## src/rtl/sram_port_arbiter.sv

```systemverilog
// sram_port_arbiter: N-channel posted-request arbiter running timed accesses on an async SRAM
module sram_port_arbiter #(
  parameter int NCH      = 3,
  parameter int AW       = 16,
  parameter int DW       = 8,
  parameter int RD_TICKS = 4,
  parameter int WR_TICKS = 4,
  parameter int RR_MODE  = 0
) (
  input  logic                    clock_50,
  input  logic                    reset,
  input  logic [NCH-1:0]          req_valid,
  input  logic [NCH-1:0]          req_write,
  input  logic [NCH*AW-1:0]       req_addr,
  input  logic [NCH*DW-1:0]       req_wdata,
  output logic [NCH-1:0]          req_ready,
  output logic [NCH-1:0]          rsp_valid,
  output logic [DW-1:0]           rsp_rdata,
  output logic [AW-1:0]           sram_addrbus,
  output logic [DW-1:0]           sram_dout,
  output logic                    sram_dout_en,
  input  logic [DW-1:0]           sram_din,
  output logic                    sram_we_n,
  output logic                    sram_oe_n,
  output logic                    busy,
  output logic [$clog2(NCH)-1:0]  grant_id
);
  localparam int IW = $clog2(NCH);
  localparam int TW = $clog2(RD_TICKS > WR_TICKS ? RD_TICKS : WR_TICKS) + 1;
  typedef enum logic {IDLE, ACCESS} state_t;
  state_t                 state_q, state_d;
  logic [NCH-1:0]         slot_v_q, slot_v_d, slot_w_q, slot_w_d;
  logic [NCH-1:0][AW-1:0] slot_a_q, slot_a_d;
  logic [NCH-1:0][DW-1:0] slot_d_q, slot_d_d;
  logic [NCH-1:0]         rsp_valid_q, rsp_valid_d;
  logic [DW-1:0]          rdata_q, rdata_d, dout_q, dout_d;
  logic [AW-1:0]          addr_q, addr_d;
  logic                   dout_en_q, dout_en_d, we_n_q, we_n_d, busy_q, busy_d;
  logic [IW-1:0]          grant_q, grant_d, win, win_fix, win_hi, win_lo;
  logic                   found_hi;
  logic [TW-1:0]          cnt_q, cnt_d;
  // winner: highest occupied slot, or first occupied slot after the last grant with wrap
  always_comb begin
    win_fix  = '0;
    win_hi   = '0;
    win_lo   = '0;
    found_hi = 1'b0;
    for (int i = 0; i < NCH; i++) if (slot_v_q[i]) win_fix = IW'(i);
    for (int i = NCH - 1; i >= 0; i--) begin
      if (slot_v_q[i]) win_lo = IW'(i);
      if (slot_v_q[i] && i > int'(grant_q)) begin
        win_hi   = IW'(i);
        found_hi = 1'b1;
      end
    end
    win = (RR_MODE != 0) ? (found_hi ? win_hi : win_lo) : win_fix;
  end
  // slot capture plus the IDLE/ACCESS sequencer that times each SRAM cycle
  always_comb begin
    state_d     = state_q;
    slot_v_d    = slot_v_q;
    slot_w_d    = slot_w_q;
    slot_a_d    = slot_a_q;
    slot_d_d    = slot_d_q;
    rsp_valid_d = '0;
    rdata_d     = rdata_q;
    dout_d      = dout_q;
    addr_d      = addr_q;
    dout_en_d   = dout_en_q;
    we_n_d      = we_n_q;
    busy_d      = busy_q;
    grant_d     = grant_q;
    cnt_d       = cnt_q;
    for (int i = 0; i < NCH; i++) begin
      if (req_valid[i] && !slot_v_q[i]) begin
        slot_v_d[i] = 1'b1;
        slot_w_d[i] = req_write[i];
        slot_a_d[i] = req_addr[i*AW +: AW];
        slot_d_d[i] = req_wdata[i*DW +: DW];
      end
    end
    if (state_q == IDLE) begin
      if (|slot_v_q) begin
        state_d   = ACCESS;
        grant_d   = win;
        addr_d    = slot_a_q[win];
        busy_d    = 1'b1;
        dout_en_d = slot_w_q[win];
        we_n_d    = ~slot_w_q[win];
        dout_d    = slot_w_q[win] ? slot_d_q[win] : dout_q;
        cnt_d     = slot_w_q[win] ? TW'(WR_TICKS - 1) : TW'(RD_TICKS - 1);
      end
    end else if (cnt_q != '0) begin
      cnt_d = cnt_q - TW'(1);
    end else begin
      rdata_d              = slot_w_q[grant_q] ? rdata_q : sram_din;
      rsp_valid_d[grant_q] = 1'b1;
      slot_v_d[grant_q]    = 1'b0;
      we_n_d               = 1'b1;
      dout_en_d            = 1'b0;
      busy_d               = 1'b0;
      state_d              = IDLE;
    end
  end
  // state registers; reset aborts any in-flight access and empties every slot
  always_ff @(posedge clock_50) begin
    if (reset) begin
      state_q     <= IDLE;
      slot_v_q    <= '0;
      slot_w_q    <= '0;
      slot_a_q    <= '0;
      slot_d_q    <= '0;
      rsp_valid_q <= '0;
      rdata_q     <= '0;
      dout_q      <= '0;
      addr_q      <= '0;
      dout_en_q   <= 1'b0;
      we_n_q      <= 1'b1;
      busy_q      <= 1'b0;
      grant_q     <= '0;
      cnt_q       <= '0;
    end else begin
      state_q     <= state_d;
      slot_v_q    <= slot_v_d;
      slot_w_q    <= slot_w_d;
      slot_a_q    <= slot_a_d;
      slot_d_q    <= slot_d_d;
      rsp_valid_q <= rsp_valid_d;
      rdata_q     <= rdata_d;
      dout_q      <= dout_d;
      addr_q      <= addr_d;
      dout_en_q   <= dout_en_d;
      we_n_q      <= we_n_d;
      busy_q      <= busy_d;
      grant_q     <= grant_d;
      cnt_q       <= cnt_d;
    end
  end
  assign req_ready    = ~slot_v_q;
  assign rsp_valid    = rsp_valid_q;
  assign rsp_rdata    = rdata_q;
  assign sram_addrbus = addr_q;
  assign sram_dout    = dout_q;
  assign sram_dout_en = dout_en_q;
  assign sram_we_n    = we_n_q;
  assign sram_oe_n    = ~we_n_q;
  assign busy         = busy_q;
  assign grant_id     = grant_q;
endmodule

```

## config.mk

```make
export PLATFORM = asap7
export DESIGN_NAME = sram_port_arbiter
export DESIGN_NICKNAME = d
export VERILOG_FILES = /design/src/rtl/sram_port_arbiter.sv
export SDC_FILE = /design/constraint.sdc
export NUM_CORES = 1
export LEC_CHECK = 0
export ABC_CLOCK_PERIOD_IN_PS = 250
export BUFFER_PORTS_ARGS = -buffer_cell BUFx2_ASAP7_75t_R
export CORE_UTILIZATION = 44
export CORNER = BC
export CTS_BUF_LIST = BUFx16f_ASAP7_75t_R
export DETAILED_ROUTE_END_ITERATION = 10
export GPL_ROUTABILITY_DRIVEN = 1
export HOLD_SLACK_MARGIN = 8.0
export PLACE_DENSITY = 0.68
export REMOVE_ABC_BUFFERS = 1
export SLEW_MARGIN = 25
export SYNTH_ARGS = -nofsm -noshare
export SYNTH_HDL_FRONTEND = slang
export SYNTH_SLANG_ARGS = --single-unit
```

## constraint.sdc

```tcl
# times in ps, capacitances in fF
create_clock -name clock_50 -period 250 [get_ports clock_50]
set_input_delay 62.5 -clock clock_50 [delete_from_list [all_inputs] [get_ports clock_50]]
set_output_delay 62.5 -clock clock_50 [all_outputs]
set_load 0.5 [all_outputs]
```

== Word-level counts from Yosys, hierarchy flattened ==
Index checks and enable logic that the tools add are counted.
Cells by class
  eq/ne operators: 2
  reductions and logical operators: 16
  bitwise gates (word level): 8
  muxes and demuxes: 31
  magnitude comparators: 3
  $add $sub $neg: 1
Operators with widths (count)
  $bmux W16 S2: 1
  $mux W1: 18
  $bmux W8 S2: 1
  $mux W16: 1
  $mux W3: 5
  $mux W8: 1
  $lt A2 B3 Y1 const B: 2
  $not A3 Y3: 2
  $reduce_and A2 Y1: 3
  $reduce_and A3 Y1: 2
  $reduce_or A3 Y1: 2
  $not A1 Y1: 5
  $bmux W1 S2: 2
  $logic_and A1 B1 Y1: 4
  $and A3 B3 Y3: 1
  $logic_not A1 Y1: 3
  $reduce_bool A3 Y1: 1
  $sub A3 B1 Y3 const B: 1
  $demux W1 S2: 1
  $ge A2 B1 Y1 const B: 1
  $mux W2: 1
  $ne A2 B1 Y1 const B: 1
  $ne A2 B2 Y1 const B: 1
  $reduce_bool A2 Y1: 1
Storage, ports and cells
  bits in registers: 122
  bits of input ports: 88

== Longest topological paths before layout ==
Gate-level depths: netlist of run 1.
  word-level depth: 8
  gate-level depth with buffers: 7
  depth with buffers taken out: 4

== Least setup slack after synthesis of run 1 ==
No wires, ideal clock.
  path type: register -> register
  from: register state_q
  to: register addr_q[12] (netlist: sram_addrbus[12])
  library setup time: 15.4 ps
  cell stages (with the launch flop): 7
  buffers on the path: 2
  setup slack: 76.3 ps
  required time: 234.6 ps
  arrival: 158.3 ps
  period minus slack after synthesis: 173.7 ps
  path through: DFFHQNx1 -> INVx1 -> OR2x2 -> BUFx6f -> BUFx6f -> OR4x1 -> NAND2x1
On the way
  cells in the longest elaborated chain, start to end: 2
RTL lines
  from (decl): RTL line 31  | state_t state_q, state_d;
  from (signal assigned): RTL line 123  | state_q <= state_d;
  $not A1 Y1 (no source line)
  $reduce_and A2 Y1 (no source line)
  to (signal assigned): RTL line 131  | addr_q <= addr_d;
  to (decl): RTL line 37  | logic [AW-1:0] addr_q, addr_d;
No other way between the ends.
A chain may end at the register's enable or synchronous reset.

== Final worst setup path of run 1 ==
  from: register slot_v_q[2]
  to: output port req_ready[2]
On the way
  cells in the longest elaborated chain, start to end: 1
RTL lines
  from (decl): RTL line 32  | logic [NCH-1:0] slot_v_q, slot_v_d, slot_w_q, slot_w_d;
  from (signal assigned): RTL line 124  | slot_v_q <= slot_v_d;
  $not A3 Y3: RTL line 139  | assign req_ready = ~slot_v_q;
  to (decl): RTL line 16  | output logic [NCH-1:0] req_ready,
No other way between the ends.

==> results of run 1 <==
synthesized netlist by cell type:
master	number
DFFHQNx1	122
OA211x2	104
NAND2x1	100
INVx1	58
AND2x2	35
BUFx2	35
AO21x1	21
OR4x1	17
OR3x1	15
NOR2x1	12
AOI221x1	8
OA21x2	8
OR2x2	8
OA22x2	7
AND3x1	6
BUFx3	6
BUFx6f	5
AOI21x1	4
AND4x1	2
AO32x1	2
BUFx4f	2
INVx2	2
AND3x2	1
AO22x1	1
AOI211x1	1
NOR3x1	1
flip-flops by register name, indices dropped and copies added, names as in the netlist, 2 cells and up:
signal / flops
cnt_q: 3
rsp_valid: 3
sram_dout: 8
slot_v_q: 3
grant_id: 2
slot_w_q: 3
slot_d_q: 24
sram_addrbus: 16
slot_a_q: 48
rsp_rdata: 8
cells by family after synthesis:
group / count (synthesis) / synth area share
AOI/OAI and AO/OA: 156 / 0.2355
DFF: 122 / 0.4543
and+or+nand+nor: 197 / 0.2247
buffers and inverters: 108 / 0.08546
power by group:
| part | switching [mW] | leakage [nW] | total, mW | internal, mW |
|---|---|---|---|---|
| clock network | 0.350 | 6.03 | 0.988 | 0.638 |
| registers | 0.0546 | 19.7 | 0.913 | 0.858 |
| logic | 0.201 | 33.8 | 0.431 | 0.230 |
| total | 0.606 | 59.5 | 2.33 | 1.73 |
layout make-up:
type | count | share of cell area
clock buffer | 17 | 0.05764
tap | 98 | 0.03021
sequential | 122 | 0.3761
clock inverter | 15 | 0.009248
timing repair buffer | 145 | 0.1164
inverter | 60 | 0.02821
multi-input combinational | 353 | 0.3822
path summary, 6_finish.rpt:
path,cells after the start,start,end
worst max-delay path,2,slot_v_q[2]$_SDFF_PP0_,req_ready[2]
worst min-delay path,3,req_valid[0],slot_v_q[0]$_SDFF_PP0_
worst max register to register,4,state_q$_SDFF_PP0_,sram_addrbus[3]$_SDFFE_PP0P_
worst min register to register,2,slot_a_q[24]$_SDFFE_PP0P_,sram_addrbus[8]$_SDFFE_PP0P_
per-layer routing:
layer,global-route usage,part of all wire
M2,0.1926,0.38
M6,0,0
M3,0.1780,0.48
M5,0.03313,0.050
M7,0,0
M4,0.03408,0.085
metrics by stage:
stage	setup TNS [ps]	utilization	cell area, µm²	hold slack (ps)
after floorplan	-3938	-	74.27	42.62
after global placement	0	0.5022	88.27	43.49
after detailed placement	0	0.5022	88.27	45.70
after CTS	0	0.5382	94.60	34.27
after global routing	0	0.5382	94.60	32.99
final	0	0.5382	94.60	36.00
critical path, delay by kind of cell, from the launching register on:
family / cells / cell delay (ps)
DFF: 1 / 47
buffers and inverters: 2 / 52
==> flow_summary_export.csv, run 1 <==
group,metric,value,unit
layout,n_fill_cell,932,
clock_network,clock-root-buffer,"BUFx16f",
layout,seq_area,35.58,µm²
layout,nets,787,
worst_setup_path,critPathLaunchType,"register",
worst_setup_path,arrival,154,ps
worst_setup_path,critical_path_required,188,ps
grt,grt_overflow,0,
worst_setup_path,path_cells,"BUFx6f > BUFx2",
detailed_routing,dr.first_iter.drc_count,125,
placement,placed_cells,778,
placement,place_ws,47.79,ps
synth,yosys.area.top_type,"DFFHQNx1",
power,ir_drop,6559,µV
detailed_routing,viasPerCell,6.991,
timing,timing_hold_violations_final,0,
timing,fin_crit_sh,0.8668,
grt,grt_max_degree,41,
floorplan,die_w,15.34,µm
timing,max_freq,4.615,GHz
synth,ys_ff_latch,122,
detailed_routing,num_vias,5663,
synth,synth.top_cell.area_share,0.4543,
clock_network,htreeDepth,4,
job,cap_violations,0,
worst_setup_path,regToRegSetupSlack,41,ps
clock_network,cts_tree,"done",
worst_setup_path,cp_slowest_stage_delay,47,ps
floorplan,die_y,15.34,µm
worst_setup_path,slowest_stage,"DFFHQNx1",
synth,synth_area_leaders,"DFFHQNx1 45%, OA211x2 15%, NAND2x1 11%",
layout,syn2layout_area_growth,20.80,%
placement,gp_congestion,0.5477,
timing,finalMaxSlewViolations,0,
layout,final_cell_mix,"131 x BUFx2, 122 x DFFHQNx1, 104 x OA211x2, 98 x NAND2x1, 60 x INVx1",
power,p_per_area,24650,nW/µm²
power,fin_total_pwr,2.331,mW
floorplan,rows,49,
timing,relSlewSlack,0.6329,
clock_network,cts-buffers-inserted,17,
detailed_routing,first_pass_iters,4,
detailed_routing,drtAntennaViolNets,0,
worst_setup_path,critPathCaptureType,"output port",
detailed_routing,drc,0,
synth,synth_warnings,1,
timing,skew,5.431,ps
synth,synth_cell_types,26,
floorplan,start_util,0.4456,
synth,avgSynthCellArea,0.1343,µm²
status,outcome,"finished, final reports clean",
power,leakagePower,59.52,nW
layout,diodes,0,
worst_setup_path,critPathKind,"reg -> out",
detailed_routing,m4WireLength,144,µm
synth,yosysSeqAreaShare,0.4543,
layout,final_common_cell,"BUFx2",
worst_setup_path,worstPathMaxFanout,36,
clock_network,path_clk_slew,9,ps
layout,stdcell_count,810,
floorplan,core-area,175.7,µm²
timing,setup_violations,0,
grt,grt_pass1_wl,2632,µm
floorplan,ios,132,
grt,grt_usage,0.08952,
placement,portBuffers,131,
clock_network,clock_sinks,122,
detailed_routing,wl_m2,645,µm
clock_network,clockBufferDepth,2,
timing,fin_crit,216.7,ps
clock_network,cts_setup_buffers,0,
clock_network,cts_hold_buf,0,
detailed_routing,wl_per_cell,2.083,µm
timing,final.setup.worst_slack,33.31,ps
placement,dp_hpwl,1189,µm
clock_network,insertion_delay,47,ps
hold_path,hold_class,"in -> reg",
timing,rsz0062_at_grt,"no",
detailed_routing,wl_m3,811,µm
synth,synth_area,78.31,µm²
synth,synthCells,583,
detailed_routing,routed_wl,1687,µm
layout,multi_input_area,36.16,µm²
grt,grt_pass1_vias,5536,
timing,worstMarginPinSlew,117.5,ps
floorplan,die-area,235.3,µm²
clock_network,post_cts_resized,0,
layout,drive_gt1_frac,0.4803,
(Power assumes the default switching activity.)
==> inputs of run 2 (changes only) <==
--- a/config.mk
+++ b/config.mk
@@ -6,14 +6,14 @@
 export NUM_CORES = 1
 export LEC_CHECK = 0
 export ABC_CLOCK_PERIOD_IN_PS = 250
-export BUFFER_PORTS_ARGS = -buffer_cell BUFx2_ASAP7_75t_R
 export CORE_UTILIZATION = 44
 export CORNER = BC
 export CTS_BUF_LIST = BUFx16f_ASAP7_75t_R
 export DETAILED_ROUTE_END_ITERATION = 10
+export DONT_BUFFER_PORTS = 1
 export GPL_ROUTABILITY_DRIVEN = 1
 export HOLD_SLACK_MARGIN = 8.0
-export PLACE_DENSITY = 0.68
+export PLACE_DENSITY = 0.61
 export REMOVE_ABC_BUFFERS = 1
 export SLEW_MARGIN = 25
 export SYNTH_ARGS = -nofsm -noshare
==> run 2 against run 1 <==
Net effect:
- combinational power shrank 17%
- total power up 2.5%
- routed wire length shrank 4.8%
- fmax shrank 2.3%
- cell count shrank 16%
- non-clock buffer count down 132
- sequential share of layout area rose by 3.8 points
- critical path depth down 1
- largest cell class unchanged
- sequential power is essentially flat
- highest routed layer unchanged
- clock power rose by 13%
- sequential cell count is the same
- utilization is 5.0 points lower
- critical path type unchanged
==> flow_summary_export.csv, run 2 (synthesis results as in run 1) <==
group,metric,value,unit
clock_network,clock-root-buffer,"BUFx16f",
layout,final_cell_mix,"122 x DFFHQNx1, 104 x OA211x2, 98 x NAND2x1, 58 x INVx1, 35 x AND2x2",
layout,largest_reg_flops,48,
timing,timing_hold_violations_final,0,
timing,fin_crit,221.7,ps
power,power_report.internal_total,1.785,mW
layout,final_common_cell,"DFFHQNx1",
clock_network,clockBufferDepth,2,
power,comb_power_share,0.150,
grt,grt_usage,0.08572,
floorplan,core-area,175.7,µm²
worst_setup_path,path_cells,"BUFx3",
clock_network,path_clk_slew,9,ps
layout,drive_gt1_frac,0.3655,
timing,finalMaxSlewViolations,0,
hold_path,hp-start,"reset",
worst_setup_path,r2r_start,"slot_v_q[2]$_SDFF_PP0_",
detailed_routing,wl_per_cell,2.369,µm
detailed_routing,num_vias,5069,
layout,top_register,"slot_a_q",
worst_setup_path,path_depth,1,
power,p_per_area,27830,nW/µm²
clock_network,cts_tree,"done",
hold_path,holdPathEnd,"sram_dout_en$_SDFFE_PP0P_",
clock_network,post_cts_resized,0,
hold_path,min_delay_path_depth,1,
detailed_routing,viasPerCell,7.476,
timing,skew,13.07,ps
grt,grt_pass1_vias,4690,
worst_setup_path,critPathLaunchType,"register",
timing,fin_crit_sh,0.8870,
layout,syn2layout_area_growth,9.626,%
floorplan,die_y,15.34,µm
worst_setup_path,cp_slowest_stage_delay,56,ps
detailed_routing,dr.first_iter.drc_count,104,
grt,grt_overflow,0,
placement,portBuffers,0,
power,switching_share,0.2527,
floorplan,die_w,15.34,µm
layout,diodes,0,
worst_setup_path,critPathCaptureType,"output port",
layout,nets,655,
floorplan,rows,49,
power,p_clk_frac,0.468,
timing,max_freq,4.510,GHz
status,outcome,"finished, final reports clean",
floorplan,ios,132,
worst_setup_path,reg2reg_to,"sram_addrbus[6]$_SDFFE_PP0P_",
power,p_sw,603.6,µW
detailed_routing,drtAntennaViolNets,0,
power,ir_drop,7750,µV
placement,dp_hpwl,1105,µm
hold_path,hold_class,"in -> reg",
power,leakagePower,54.16,nW
timing,setup_violations,0,
worst_setup_path,critPathKind,"reg -> out",
grt,grt_max_degree,51,
job,cap_violations,0,
worst_setup_path,slowest_stage,"DFFHQNx1",
timing,final.setup.worst_slack,28.26,ps
clock_network,clock_sinks,122,
timing,relSlewSlack,0.6392,
floorplan,die-area,235.3,µm²
detailed_routing,routed_wl,1606,µm
worst_setup_path,reg2regPathDepth,4,
placement,gp_congestion,0.5395,
worst_setup_path,worstPathMaxFanout,34,
timing,rsz0062_at_grt,"no",
detailed_routing,first_pass_iters,4,
clock_network,cts_hold_buf,0,
worst_setup_path,cp-startpoint,"slot_v_q[2]$_SDFF_PP0_",
power,pwr-share-seq,0.381,
placement,place_ws,46.31,ps
clock_network,insertion_delay,53,ps
timing,worstMarginPinSlew,115.5,ps
timing,setup_tns,0,ps
worst_setup_path,regToRegSetupSlack,39,ps
worst_setup_path,path_buf_inv,1,
detailed_routing,drc,0,
clock_network,cts_setup_buffers,0,
clock_network,cts-buffers-inserted,17,
clock_network,htreeDepth,4,
worst_setup_path,path_delay_family,"flip-flops",
worst_setup_path,arrival,159,ps
grt,grt_pass1_wl,2472,µm
floorplan,start_util,0.4456,
worst_setup_path,critical_path_required,188,ps
-- run 2: cell types whose count changed in the layout (fill, tap and decap cells not counted), sizes merged --
cell	change
BUF	-129
INV	-3
-- run 2: routing by layer --
metal  routed length (µm)  track usage  vias to the layer above  share of wire
M7                      0            0                        -              0
M6                      0            0                        0              0
M5                    140      0.05013                        0          0.087
M4                    162      0.03766                      103           0.10
M3                    698       0.1526                      307           0.43
M2                    604       0.1848                     2689           0.38
M1                      -            -                     1970              -
-- run 2: power groups by stage --
| stage | Combinational, mW | Sequential, mW | Clock, mW |
|---|---|---|---|
| floorplan | 0.321 | 0.930 | 0 |
| global placement | 0.356 | 0.927 | 0 |
| detailed placement | 0.360 | 0.928 | 0 |
| CTS | 0.362 | 0.911 | 1.13 |
| global route | 0.379 | 0.914 | 1.16 |
| finish | 0.359 | 0.910 | 1.12 |
-- run 2: how the worst max path moves through the flow --
stage	slack, ps	end
final	28	req_ready[2]
after global routing	26	req_ready[2]
after CTS	33	req_ready[2]
after detailed placement	46	sram_addrbus[10]$_SDFFE_PP0P_
after global placement	49	sram_addrbus[9]$_SDFFE_PP0P_
after floorplan	-73	slot_a_q[32]$_SDFFE_PP0P_
-- run 2: worst register-to-register path, stage delays in order (launching register included) --
cell and delay (ps):
DFFHQNx1 55, BUFx3 42, OA211x2 60, OR3x1 20, OA211x2 25
-- run 2: through the flow --
step | power, mW | hold WS (ps) | util | instance area, µm² | cells
floorplan | 1.251 | 42.62 | - | 74.27 | 535
global placement | 1.284 | 44.00 | 0.4474 | 78.63 | 646
detailed placement | 1.288 | 44.70 | 0.4474 | 78.63 | 646
CTS | 2.401 | 12.92 | 0.4885 | 85.85 | 678
global route | 2.450 | 15.99 | 0.4885 | 85.85 | 678
finish | 2.389 | 16.71 | 0.4885 | 85.85 | 678
-- run 2: final cells by class --
| class | instances | area, µm² |
|---|---|---|
| flip-flops and latches | 122 | 35.58 |
| well taps | 98 | 2.858 |
| repair buffers | 13 | 1.371 |
| clock buffers | 20 | 6.415 |
| multi-input cells | 353 | 36.16 |
| inverters | 60 | 2.668 |
| fillers | 902 | 89.90 |
| clock inverters | 12 | 0.8019 |
==> inputs of run 3 (changes only) <==
==> constraint.sdc (replaced) <==
# times in ps, capacitances in fF
create_clock -name clock_50 -period 250 [get_ports clock_50]
set_input_delay 0 -clock clock_50 [delete_from_list [all_inputs] [get_ports clock_50]]
set_output_delay 0 -clock clock_50 [all_outputs]
set_load 0.5 [all_outputs]
==> run 3 against run 2 <==
Net effect:
- worst setup slack improved by 11 ps
- clock skew decreased by 8.4 ps
- die area unchanged
- sequential cell count unchanged
- non-clock buffer count increased by 295
- critical path type is now reg -> reg
- sequential power about the same
- via count increased by 26%
- utilization increased by 12 points
- critical path depth increased by 5
- the flow now finishes with violations (negative hold slack)
- largest power group unchanged
- clock power about the same
==> flow_summary_export.csv, run 3 (synthesis results as in run 1) <==
group,metric,value,unit
status,outcome,"complete, but fails checks",
status,violations,"negative hold slack",
clock_network,clock_sinks,122,
detailed_routing,num_vias,6392,
clock_network,insertion_delay,46,ps
power,p_clk_frac,0.443,
power,leakagePower,67.67,nW
floorplan,die_y,15.34,µm
layout,diodes,0,
layout,nets,950,
worst_setup_path,arrival,250,ps
detailed_routing,top_layer,"M5",
timing,worstMarginPinSlew,164.3,ps
grt,grt_pass1_vias,5436,
power,ir_drop,7906,µV
floorplan,rows,49,
worst_setup_path,critical_path_required,289,ps
detailed_routing,dr.first_iter.drc_count,129,
hold_path,hold_class,"in -> reg",
detailed_routing,wl_per_cell,1.889,µm
placement,place_area,78.16,µm²
power,comb_power_share,0.195,
clock_network,clock-root-buffer,"BUFx16f",
layout,syn2layout_area_growth,36.85,%
detailed_routing,wl_m2,679,µm
layout,largest_reg_flops,48,
floorplan,die-area,235.3,µm²
worst_setup_path,critPathCaptureType,"register",
clock_network,htreeDepth,4,
timing,setup_tns,0,ps
worst_setup_path,critPathKind,"reg -> reg",
floorplan,die_w,15.34,µm
floorplan,core-area,175.7,µm²
timing,timing_hold_violations_final,23,
timing,rsz0062_at_grt,"no",
placement,gp_congestion,0.5359,
detailed_routing,first_pass_iters,4,
detailed_routing,wl_m3,891,µm
timing,final.setup.worst_slack,39.45,ps
timing,finalMaxSlewViolations,0,
clock_network,cts_setup_buffers,0,
clock_network,cts-buffers-inserted,17,
power,pwr-share-seq,0.361,
timing,skew,4.712,ps
power,fin_total_pwr,2.524,mW
layout,top_register,"slot_a_q",
timing,fin_crit_sh,0.8422,
floorplan,ios,132,
clock_network,path_clk_slew,9,ps
detailed_routing,drtAntennaViolNets,0,
layout,drive_gt1_frac,0.5794,
power,p_sw,644.9,µW
layout,finalInstanceArea,107.2,µm²
detailed_routing,routed_wl,1838,µm
layout,final_common_cell,"BUFx2",
power,p_per_area,23550,nW/µm²
timing,relSlewSlack,0.4867,
clock_network,cts_tree,"done",
job,cap_violations,0,
timing,fin_hold_ws,-11.88,ps
grt,grt_overflow,0,
grt,grt_usage,0.08981,
clock_network,clockBufferDepth,2,
timing,setup_violations,0,
placement,portBuffers,0,
timing,fin_crit,210.6,ps
grt,grt_max_degree,69,
detailed_routing,viasPerCell,6.569,
placement,place_ws,46.05,ps
layout,final_cell_mix,"299 x BUFx2, 122 x DFFHQNx1, 104 x OA211x2, 98 x NAND2x1, 58 x INVx1",
timing,max_freq,4.749,GHz
clock_network,post_cts_resized,0,
layout,n_fill_cell,844,
placement,dp_hpwl,1069,µm
worst_setup_path,critPathLaunchType,"register",
detailed_routing,drc,0,
power,switching_share,0.2555,
detailed_routing,m4WireLength,166,µm
floorplan,start_util,0.4456,
power,power_report.internal_total,1.879,mW
grt,grt_pass1_wl,2629,µm
worst_setup_path,worstPathMaxFanout,13,
## run 3: cell count changes in the layout (fill, tap and decap cells not counted), sizes merged
cell,delta
BUF,+295
## run 3: area by class of cell
class                      instances  area [µm²]  share of cell area
tap                               98       2.858             0.02667
clock inverter                    12      0.7873            0.007347
multi-input combinational        353       36.16              0.3374
sequential                       122       35.58              0.3320
clock buffer                      20       6.415             0.05986
timing repair buffer             308       22.70              0.2118
inverter                          60       2.668             0.02490
## run 3: final timing paths
check                                            from                         to  slack [ps]  depth (start not counted)
worst min register to register  cnt_q[2]$_SDFFE_PP0P_      cnt_q[2]$_SDFFE_PP0P_          45                          2
worst min-delay path                     req_addr[17]  slot_a_q[17]$_SDFFE_PP0P_         -12                          3
worst max-delay path            cnt_q[0]$_SDFFE_PP0P_  rsp_rdata[2]$_SDFFE_PP0P_          39                          6
worst max register to register  cnt_q[0]$_SDFFE_PP0P_  rsp_rdata[2]$_SDFFE_PP0P_          39                          6
## run 3: critical path: stages (launching register included)
cell	delay (ps)
DFFHQNx1	51
INVx2	9
OR4x1	54
OR4x1	35
BUFx2	14
OA211x2	24
BUFx2	15
## run 3: metal layers
| metal | vias to the layer above | global-route usage |
|---|---|---|
| M1 | 2560 | - |
| M2 | 3367 | 0.2010 |
| M3 | 364 | 0.1715 |
| M4 | 101 | 0.02914 |
| M5 | 0 | 0.03933 |
| M6 | 0 | 0 |
| M7 | - | 0 |
## run 3: power groups by stage
| stage | sequential [mW] | clock [mW] | combinational, mW |
|---|---|---|---|
| 2_1_floorplan | 0.930 | 0 | 0.321 |
| 3_5_place_dp | 0.928 | 0 | 0.357 |
| 3_3_place_gp | 0.928 | 0 | 0.354 |
| 6_report | 0.912 | 1.12 | 0.493 |
| 4_1_cts | 0.912 | 1.13 | 0.423 |
| 5_1_grt | 0.916 | 1.15 | 0.518 |
## run 3: through the flow
step	instances	hold WS [ps]	util
after floorplan	535	-5.266	-
after global placement	642	0.4923	0.4447
after detailed placement	642	0.6122	0.4447
after CTS	810	-35.81	0.5421
after global routing	973	-13.30	0.6098
final	973	-11.88	0.6098
## run 3: timing repair
item | in CTS | in global routing
hold endpoints to repair | 107 | 86
hold buffers | 136 | 163
setup endpoints to repair | 0 | 0
